File: config.mk
export PLATFORM = asap7
export DESIGN_NAME = cache_fill_ctrl
export DESIGN_NICKNAME = d
export VERILOG_FILES = /design/src/rtl/cache_fill_ctrl.sv
export SDC_FILE = /design/constraint.sdc
export NUM_CORES = 1
export LEC_CHECK = 0
export BUFFER_PORTS_ARGS = -buffer_cell BUFx4_ASAP7_75t_R
export CORE_MARGIN = 1
export CORE_UTILIZATION = 45
export CORNER = WC
export CTS_BUF_LIST = BUFx4_ASAP7_75t_R BUFx8_ASAP7_75t_R
export DETAILED_ROUTE_END_ITERATION = 10
export GPL_ROUTABILITY_DRIVEN = 0
export PLACE_DENSITY = 0.83
export SLEW_MARGIN = 20
export SYNTH_ARGS = -nofsm -noshare
export SYNTH_HDL_FRONTEND = slang
export SYNTH_SLANG_ARGS = --single-unit
File: constraint.sdc
# times in ps, capacitances in fF
create_clock -name clk -period 280 [get_ports clk]
set_clock_uncertainty 5 [all_clocks]
set_input_delay 28 -clock clk [delete_from_list [all_inputs] [get_ports clk]]
set_output_delay 28 -clock clk [all_outputs]
set_load 10 [all_outputs]
File: src/rtl/cache_fill_ctrl.sv
// cache_fill_ctrl: fills one cache block after a miss.
// It issues WORDS_PER_BLOCK back-to-back word reads, then writes each returned
// word into the data array as it arrives. When the final word arrives it pulses
// write_tag_array and returns to idle.
// Optional build macro CACHE_FILL_CRITICAL_WORD_EN: fetch the missing word first
// and wrap around the block. The default build fills sequentially from the block base.
module cache_fill_ctrl #(
  parameter int DATA_W          = 16,
  parameter int ADDR_W          = 16,
  parameter int WORDS_PER_BLOCK = 8
) (
  input  logic                               clk,
  input  logic                               rst_n,
  input  logic                               miss_detected,
  input  logic [ADDR_W-1:0]                  miss_address,
  input  logic                               memory_data_valid,
  input  logic [DATA_W-1:0]                  memory_data,
  output logic                               fsm_busy,
  output logic                               memory_read_en,
  output logic [ADDR_W-1:0]                  memory_address,
  output logic                               write_data_array,
  output logic [$clog2(WORDS_PER_BLOCK)-1:0] cache_word_index,
  output logic [DATA_W-1:0]                  cache_data,
  output logic                               write_tag_array
);

  localparam int IDX_W = $clog2(WORDS_PER_BLOCK);
  // Words are 2 bytes, so the block offset is one bit wider than the word index.
  localparam int OFF   = IDX_W + 1;

  typedef enum logic {
    IDLE,
    FILL
  } state_t;

  state_t                  state;
  logic [ADDR_W-OFF-1:0]   base_hi;
  logic [IDX_W-1:0]        start;
  logic [IDX_W-1:0]        issue_cnt;
  logic [IDX_W-1:0]        recv_cnt;
  logic [IDX_W-1:0]        miss_start;
  logic [IDX_W-1:0]        next_issue_idx;
  logic                    last_word;
  logic                    unused_addr_bits;

`ifdef CACHE_FILL_CRITICAL_WORD_EN
  // Start the fill at the word that actually missed.
  assign miss_start = miss_address[OFF-1:1];
`else
  // Always start the fill at the block base.
  assign miss_start = '0;
`endif

  // The byte-select bit never affects a word-addressed fill.
  assign unused_addr_bits = ^miss_address[OFF-1:0];

  // Word slot of the read after the current one. It wraps inside the block,
  // so the address never carries into the tag bits.
  assign next_issue_idx = start + issue_cnt + IDX_W'(1);

  assign last_word = (recv_cnt == IDX_W'(WORDS_PER_BLOCK - 1));

  // Fill sequencer: latch the block on a miss, stream the reads, and count returned words.
  always_ff @(posedge clk or negedge rst_n) begin
    if (!rst_n) begin
      state          <= IDLE;
      base_hi        <= '0;
      start          <= '0;
      issue_cnt      <= '0;
      recv_cnt       <= '0;
      memory_read_en <= 1'b0;
      memory_address <= '0;
    end else begin
      case (state)
        IDLE: begin
          if (miss_detected) begin
            state          <= FILL;
            base_hi        <= miss_address[ADDR_W-1:OFF];
            start          <= miss_start;
            issue_cnt      <= '0;
            recv_cnt       <= '0;
            memory_read_en <= 1'b1;
            memory_address <= {miss_address[ADDR_W-1:OFF], miss_start, 1'b0};
          end
        end
        FILL: begin
          if (memory_read_en) begin
            issue_cnt      <= issue_cnt + IDX_W'(1);
            memory_address <= {base_hi, next_issue_idx, 1'b0};
            if (issue_cnt == IDX_W'(WORDS_PER_BLOCK - 1)) begin
              memory_read_en <= 1'b0;
            end
          end
          if (memory_data_valid) begin
            recv_cnt <= recv_cnt + IDX_W'(1);
            if (last_word) begin
              state <= IDLE;
            end
          end
        end
        default: state <= IDLE;
      endcase
    end
  end

  // Returned words are written in the same cycle they arrive. Data outside a fill is ignored.
  always_comb begin
    fsm_busy         = (state == FILL);
    write_data_array = (state == FILL) && memory_data_valid;
    cache_word_index = start + recv_cnt;
    cache_data       = memory_data;
    write_tag_array  = (state == FILL) && memory_data_valid && last_word;
  end

endmodule
==> results of run 1 <==
[cell usage after synthesis (all sizes together)]
library cell  number
DFFASRHQN         32
INV               25
BUF               24
AO21              12
AOI21             12
NOR2              12
AOI221            10
NAND2              6
AND3               5
AND2               4
OA211              3
OAI21              2
OR4                2
AO22               1
OAI22              1
OR3                1
TIEHI              1
TIELO              1
XNOR2              1
[cell type report]
class / count / share of cell area
tie cells: 33 / 0.0377
multi-input cells: 72 / 0.233
flip-flops and latches: 32 / 0.317
repair buffers: 114 / 0.315
clock inverters: 3 / 0.00571
well taps: 52 / 0.0396
clock buffers: 5 / 0.0133
inverters: 25 / 0.0388
[cells by family after synthesis]
logic type,share of synthesized area
xor gates and xnor gates,0.00677
and+or+nand+nor,0.117
other,0.00369
buffers and inverters,0.135
AOI/OAI and AO/OA,0.226
DFF,0.512
[stage by stage]
| step | cell area, um^2 | setup slack [ps] |
|---|---|---|
| after floorplan | 26.3 | -46.3 |
| after global placement | 31.1 | -45.3 |
| after detailed placement | 31.1 | -49.3 |
| after CTS | 37.0 | -118 |
| after global routing | 38.3 | -128 |
| final | 38.3 | -114 |
[power by group]
| group | leakage [nW] | switching (mW) | total [mW] | internal [mW] |
|---|---|---|---|---|
| clock | 11.4 | 0.0384 | 0.0669 | 0.0285 |
| sequential | 84.2 | 0.0312 | 0.212 | 0.181 |
| combinational | 358 | 0.269 | 0.511 | 0.241 |
[how the worst max path moves through the flow]
| stage | to | slack [ps] | depth (start not counted) |
|---|---|---|---|
| 2_1_floorplan | recv_cnt[2] | -46 | 4 |
| 4_1_cts | write_tag_array | -118 | 6 |
| 6_report | write_tag_array | -114 | 6 |
| 5_1_grt | write_tag_array | -128 | 6 |
| 3_5_place_dp | write_tag_array | -49 | 6 |
| 3_3_place_gp | write_tag_array | -45 | 6 |
[worst max-delay path, stage by stage (launching register included)]
cell and delay [ps]:
DFFASRHQNx1 104, BUFx6f 41, INVx8 11, NAND2x2 10, OR4x1 63, INVx3 16
BUFx6f 34
[flip-flops by register name (all words and copies together), names as in the netlist]
register / cells
issue_cnt: 2
memory_read_en: 1
memory_address: 13
fsm_busy: 1
base_hi: 12
recv_cnt: 3
[metal layers]
layer,share of wire,wire length (um)
M2,0.32,167
M3,0.54,281
M4,0.090,47
M5,0.051,27
M6,0.0019,1
M7,0,0
[what timing repair did]
action                                  4_1_cts  5_1_grt
endpoints found under the hold margin        54        1
endpoints found under the setup margin       53       54
pin swaps                                     4        3
gates resized for setup                      63       18
setup buffers                                28       14
gates cloned                                  2        0
==> flow_summary.toml, run 1 <==
[logic_synthesis]
syn_avg_cell_area_um2 = 0.153
synth.top_cell.area_share = 0.512
synth_cell_types = 25
yosysTopAreaCell = "DFFASRHQNx1"
yosysWarnings = 1
yosysSeqAreaShare = 0.512
synth_area_leaders = "DFFASRHQNx1 51%, AOI221x1 8.6%, AOI21x1 5.9%"
synth_area_um2 = 23.7
synth_cells = 155
synth-seq-cells = 32

[clocking]
clk_pin_slew_ps = 33
clock_path_buffers = 2
cts_tree = "built"
holdBufCountCts = 13
cts.sink_count = 32
numCtsBuffers = 5
cts_max_level = 2
clock_latency_ps = 79
cts-root-buf = "BUFx4"

[sta]
fin_ws_ps = -114
worstMarginPinSlew_ps = 212
layout_worst_path_cycle_share = 1.41
min_period_ps = 394
fin_setup_tns_ps = -2522
finalSetupViolCount = 41
report.final.slew_viol_count = 0
hold_ws_ps = 0.756
hold_viol_final = 0
clock.fmax_mhz = 2540
relSlewSlack = 0.336
grt_setup_unrepaired = "true"

[global_route]
grt_pass1_wl_um = 851
grt_util_m2 = 0.150
grt_usage = 0.0775
overflow = 0
grt.busiest_layer = "M3"
grt_pass1_vias = 1881
grt_max_degree = 33
grtUsagem3 = 0.163
use_m4 = 0.0274

[worst_hold_path]
hold_end = "recv_cnt[0]"
min_from = "memory_data_valid"
hold_path_depth = 3
hold_class = "in -> reg"

[critical_path]
r2r_start = "fsm_busy"
end_kind = "primary output"
crit_fanout = 2
reg2reg_setup_slack_ps = -97
worstSetupPathType = "reg -> out"
startpoint_type = "flip-flop"
reg2reg_depth = 7
cp.required_ps = 247
crit_arrival_ps = 361
worstReg2RegEnd = "memory_address[7]"
startpoint = "fsm_busy"

[floorplan]
initial_utilization = 0.470
ioPinCount = 75
die-width_um = 9.26
dieArea_um2 = 85.7
fp.coreArea_um2 = 50.4
rows = 26
fp.dieH_um = 9.26

[power]
p_leak_nw = 454
finalPower_uw = 790
p_per_area_nw_per_um2 = 20600
ir_worst_vdd_v = 0.00552

[route]
drt_first_iter_violations = 42
vias = 1865
wirelength_um = 525
avgRoutedWirePerCell_um = 1.56
drc = 0
vias_per_cell = 5.55
drt-pass1-iter-count = 3
ant_nets = 0

[finish]
syn_to_final_growth_pct = 61.6
final_core_util = 0.760
nNetsFinal = 319
final_common_cell = "BUFx2"
layout_common_cells = "56 x BUFx2, 32 x DFFASRHQNx1, 32 x TIEHIx1"
final_cells = 336
antenna-diode-count = 0
fillers = 212
drive_gt1_frac = 0.546
regArea_um2 = 12.1
multi_input_area_um2 = 8.92

[placed_design]
post-dp-hpwl_um = 340
port_buffers = 37
dp_cells = 273

[outcome]
violations = "setup timing"
status = "complete, but fails checks"

[run]
cap_violations = 0
Note: power is estimated with default switching activity, not from simulation.
==> run 2: changes to the inputs <==
CORE_UTILIZATION = 46   (was 45)
PLACE_DENSITY = 0.84   (was 0.83)
==> flow_summary.toml, run 2 (synthesized netlist as in run 1, its figures left out) <==
[outcome]
status = "complete, but fails checks"
violations = "setup timing"

[finish]
final_common_cell = "BUFx2"
nNetsFinal = 321
drive_gt1_frac = 0.552
largest_reg_flops = 13
largest-register = "memory_address"
syn_to_final_growth_pct = 63.5
antenna-diode-count = 0
largest_registers = "memory_address: 13 flops, base_hi: 12 flops, recv_cnt: 3 flops"
layout_common_cells = "53 x BUFx2, 32 x DFFASRHQNx1, 32 x TIEHIx1"

[sta]
clock.fmax_mhz = 2580
fin_setup_tns_ps = -2754
min_period_ps = 388
layout_worst_path_cycle_share = 1.38
report.final.slew_viol_count = 0
fin_ws_ps = -108
grt_setup_unrepaired = "true"
relSlewSlack = 0.321
hold_viol_final = 0
finalSetupViolCount = 44
worstMarginPinSlew_ps = 217

[power]
p_int_uw = 461
p_seq_frac = 0.265
ir_worst_vdd_v = 0.00531
p_sw_frac = 0.428
p_per_area_nw_per_um2 = 20800
p_sw_uw = 345
clockPowerShare = 0.084
finalPower_uw = 806
p_leak_nw = 471
p_comb_frac = 0.651

[clocking]
clock_path_buffers = 2
cts_max_level = 2
cts-root-buf = "BUFx4"
cts.sink_count = 32
clock_latency_ps = 80
numCtsBuffers = 5
cts_tree = "built"
clk_pin_slew_ps = 33

[critical_path]
crit_path_top_delay_cell = "DFFASRHQNx1"
crit_arrival_ps = 355
cpPeakStageDelay_ps = 97
worstSetupPathType = "reg -> out"
crit_fanout = 2
crit_chain = "BUFx6f, INVx8, NAND2x2, OR4x1, INVx3, BUFx6f"
end_kind = "primary output"
crit_path_frequent_cell = "BUFx6f"
cp.required_ps = 247
startpoint_type = "flip-flop"
reg2reg_setup_slack_ps = -100

[global_route]
overflow = 0
grt_max_degree = 33
grt_pass1_vias = 1854
grt_pass1_wl_um = 852
grt_usage = 0.0789

[floorplan]
die-width_um = 9.18
initial_utilization = 0.474
dieArea_um2 = 84.2
rows = 26
ioPinCount = 75
fp.coreArea_um2 = 50.0
fp.dieH_um = 9.18

[route]
ant_nets = 0
vias_per_cell = 5.79
drt-pass1-iter-count = 2
vias = 1958
avgRoutedWirePerCell_um = 1.70
drc = 0
wirelength_um = 576
drt_first_iter_violations = 40

[placed_design]
port_buffers = 37
post-dp-hpwl_um = 339

[worst_hold_path]
hold_class = "in -> reg"

[run]
cap_violations = 0
==> run 2: changes by cell type in the layout (fill, tap and decap cells not counted), sizes merged <==
cell,delta
BUF,+2
==> run 2: through the flow <==
step           hold WS (ps)  utilization  cell area (um^2)  setup WS (ps)  std cells
4_1_cts               0.898        0.736              36.8           -110        325
2_1_floorplan         -5.25            -              26.3          -46.3        186
6_report               2.79        0.774              38.8           -108        338
3_5_place_dp           51.2        0.621              31.1          -41.2        272
5_1_grt                1.64        0.774              38.8           -115        338
3_3_place_gp           51.2        0.621              31.1          -37.3        272
==> run 2: cell type report <==
type                       count  area, um^2
clock buffer                   5       0.510
clock inverter                 3       0.219
fill                         208        11.3
inverter                      25        1.50
multi-input combinational     72        8.98
sequential                    32        12.1
tap                           52        1.52
tie                           33        1.44
timing repair buffer         116        12.5
==> run 2: what timing repair did <==
item,4_1_cts,5_1_grt
endpoints found under the hold margin,53,1
gates resized for setup,61,27
pin swaps,5,8
gates cloned,1,1
endpoints found under the setup margin,52,54
setup buffers,32,13
hold buffers,13,1
==> run 2: worst paths after layout <==
check,depth (start not counted),from,to
hold reg to reg,1,base_hi[6],base_hi[6]
setup / recovery,6,fsm_busy,write_tag_array
max in group asynchronous,3,rst_n,memory_address[8]
min in group asynchronous,3,rst_n,fsm_busy
hold / removal,3,miss_address[4],base_hi[0]
setup reg to reg,8,fsm_busy,memory_address[14]
==> run 2: routing by layer <==
layer | vias up | track usage | share of wire | wire, um
M1 | 716 | - | - | -
M2 | 1052 | 0.144 | 0.30 | 173
M3 | 132 | 0.171 | 0.54 | 313
M4 | 50 | 0.0302 | 0.10 | 58
M5 | 8 | 0.0355 | 0.052 | 30
M6 | 0 | 0.00389 | 0.0017 | 1
M7 | - | 0 | 0 | 0
==> run 2: power groups by stage <==
stage	Combinational [mW]	Sequential [mW]	Clock, mW
4_1_cts	0.480	0.212	0.0677
6_report	0.525	0.213	0.0681
5_1_grt	0.541	0.216	0.0717
2_1_floorplan	0.300	0.218	0
3_5_place_dp	0.381	0.222	0
3_3_place_gp	0.377	0.221	0
==> run 2: critical path: cells and delay by family (launching register included) <==
kind                   cells  cell delay, ps
buffers and inverters      4             100
DFF                        1              97
and+or+nand+nor            2              74
==> run 3: changes to the inputs <==
CORE_ASPECT_RATIO = 1.4   (was unset)
==> flow_summary.toml, run 3 (synthesized netlist as in run 1, its figures left out) <==
[sta]
report.final.slew_viol_count = 0
fin_setup_tns_ps = -1829
layout_worst_path_cycle_share = 1.40
finalSetupViolCount = 40
relSlewSlack = 0.349
min_period_ps = 392
clock.fmax_mhz = 2550
hold_viol_final = 0
grt_setup_unrepaired = "true"
fin_ws_ps = -112
worstMarginPinSlew_ps = 208
hold_ws_ps = 4.75

[power]
p_int_uw = 459
p_sw_uw = 332
p_leak_nw = 438
p_comb_frac = 0.632
ir_worst_vdd_v = 0.00451
p_seq_frac = 0.269
clockPowerShare = 0.099
p_per_area_nw_per_um2 = 20700
p_sw_frac = 0.420

[finish]
post-route-cell-area_um2 = 38.1
drive_gt1_frac = 0.541
multi_input_area_um2 = 8.98
largest_reg_flops = 13
fillers = 226
antenna-diode-count = 0
final_core_util = 0.760
largest-register = "memory_address"
regArea_um2 = 12.1
final_common_cell = "BUFx2"
syn_to_final_growth_pct = 60.9
layout_common_cells = "50 x BUFx2, 32 x DFFASRHQNx1, 32 x TIEHIx1"
final_cells = 341
nNetsFinal = 314
largest_registers = "memory_address: 13 flops, base_hi: 12 flops, recv_cnt: 3 flops"

[floorplan]
fp.coreArea_um2 = 50.2
dieArea_um2 = 84.7
rows = 31
die-width_um = 8.07
fp.dieH_um = 10.5
initial_utilization = 0.473
ioPinCount = 75

[route]
vias = 1828
drt-pass1-iter-count = 2
avgRoutedWirePerCell_um = 1.44
drc = 0
wirelength_um = 491
vias_per_cell = 5.36
drt_first_iter_violations = 18
ant_nets = 0

[critical_path]
worstSetupPathType = "reg -> out"
startpoint_type = "flip-flop"
end_kind = "primary output"
cp.required_ps = 247
crit_fanout = 2
crit_arrival_ps = 359

[clocking]
cts_max_level = 2
cts-root-buf = "BUFx4"
clock_latency_ps = 77
clock_path_buffers = 2
cts.sink_count = 32
numCtsBuffers = 5
cts_tree = "built"
clk_pin_slew_ps = 29

[worst_hold_path]
hold_class = "in -> reg"

[global_route]
grt_pass1_vias = 1832
grt_pass1_wl_um = 796
grt_usage = 0.0730
overflow = 0
grt_max_degree = 33

[placed_design]
dp_cells = 283
dpl_cell_area_um2 = 31.5
port_buffers = 37
post-dp-hpwl_um = 321

[outcome]
status = "complete, but fails checks"
violations = "setup timing"

[run]
cap_violations = 0
## run 3: layout make-up
type,count,share of cell area
Sequential cell,32,0.318
Timing Repair Buffer,109,0.298
Multi-Input combinational cell,72,0.235
Tap cell,62,0.0474
Inverter,25,0.0401
Tie cell,33,0.0378
Clock buffer,8,0.0233
## run 3: through the flow
step,setup slack (ps),total power [mW]
detailed placement,-42.4,0.602
floorplan,-46.3,0.518
finish,-112,0.791
global placement,-42.1,0.597
CTS,-113,0.759
global route,-120,0.814
## run 3: worst max-delay path, cell delays in order (launching register included)
cell,delay [ps]
DFFASRHQNx1,101
BUFx6f,40
INVx8,11
NAND2x2,11
OR4x1,67
INVx3,16
BUFx6f,34
## run 3: final timing paths
check / slack (ps) / cells past startpoint / to / startpoint
hold / removal: 5 / 3 / recv_cnt[0] / memory_data_valid
setup reg to reg: -63 / 8 / recv_cnt[1] / fsm_busy
setup / recovery: -112 / 6 / write_tag_array / fsm_busy
hold reg to reg: 83 / 1 / base_hi[6] / base_hi[6]
min in group asynchronous: 35 / 3 / base_hi[11] / rst_n
max in group asynchronous: 187 / 3 / base_hi[10] / rst_n
## run 3: what timing repair did
item | CTS | global route
resized for setup | 49 | 24
gates cloned | 1 | 0
endpoints found under the setup margin | 53 | 54
pin swaps | 6 | 2
setup buffers | 30 | 9
hold buffers | 13 | 0
hold endpoints to repair | 53 | 0
## run 3: layer usage
metal	track usage	vias up	wire length, um	part of all wire
M1	-	702	-	-
M7	0	-	0	0
M6	0	0	0	0
M2	0.131	987	163	0.33
M4	0.0386	49	50	0.10
M5	0.0193	0	12	0.024
M3	0.165	90	265	0.54
## run 3: power by group through the flow
| stage | logic (mW) | registers (mW) | clock network, mW |
|---|---|---|---|
| 3_5_place_dp | 0.381 | 0.221 | 0 |
| 5_1_grt | 0.516 | 0.216 | 0.0822 |
| 4_1_cts | 0.468 | 0.212 | 0.0789 |
| 3_3_place_gp | 0.377 | 0.220 | 0 |
| 6_report | 0.500 | 0.213 | 0.0782 |
| 2_1_floorplan | 0.300 | 0.218 | 0 |
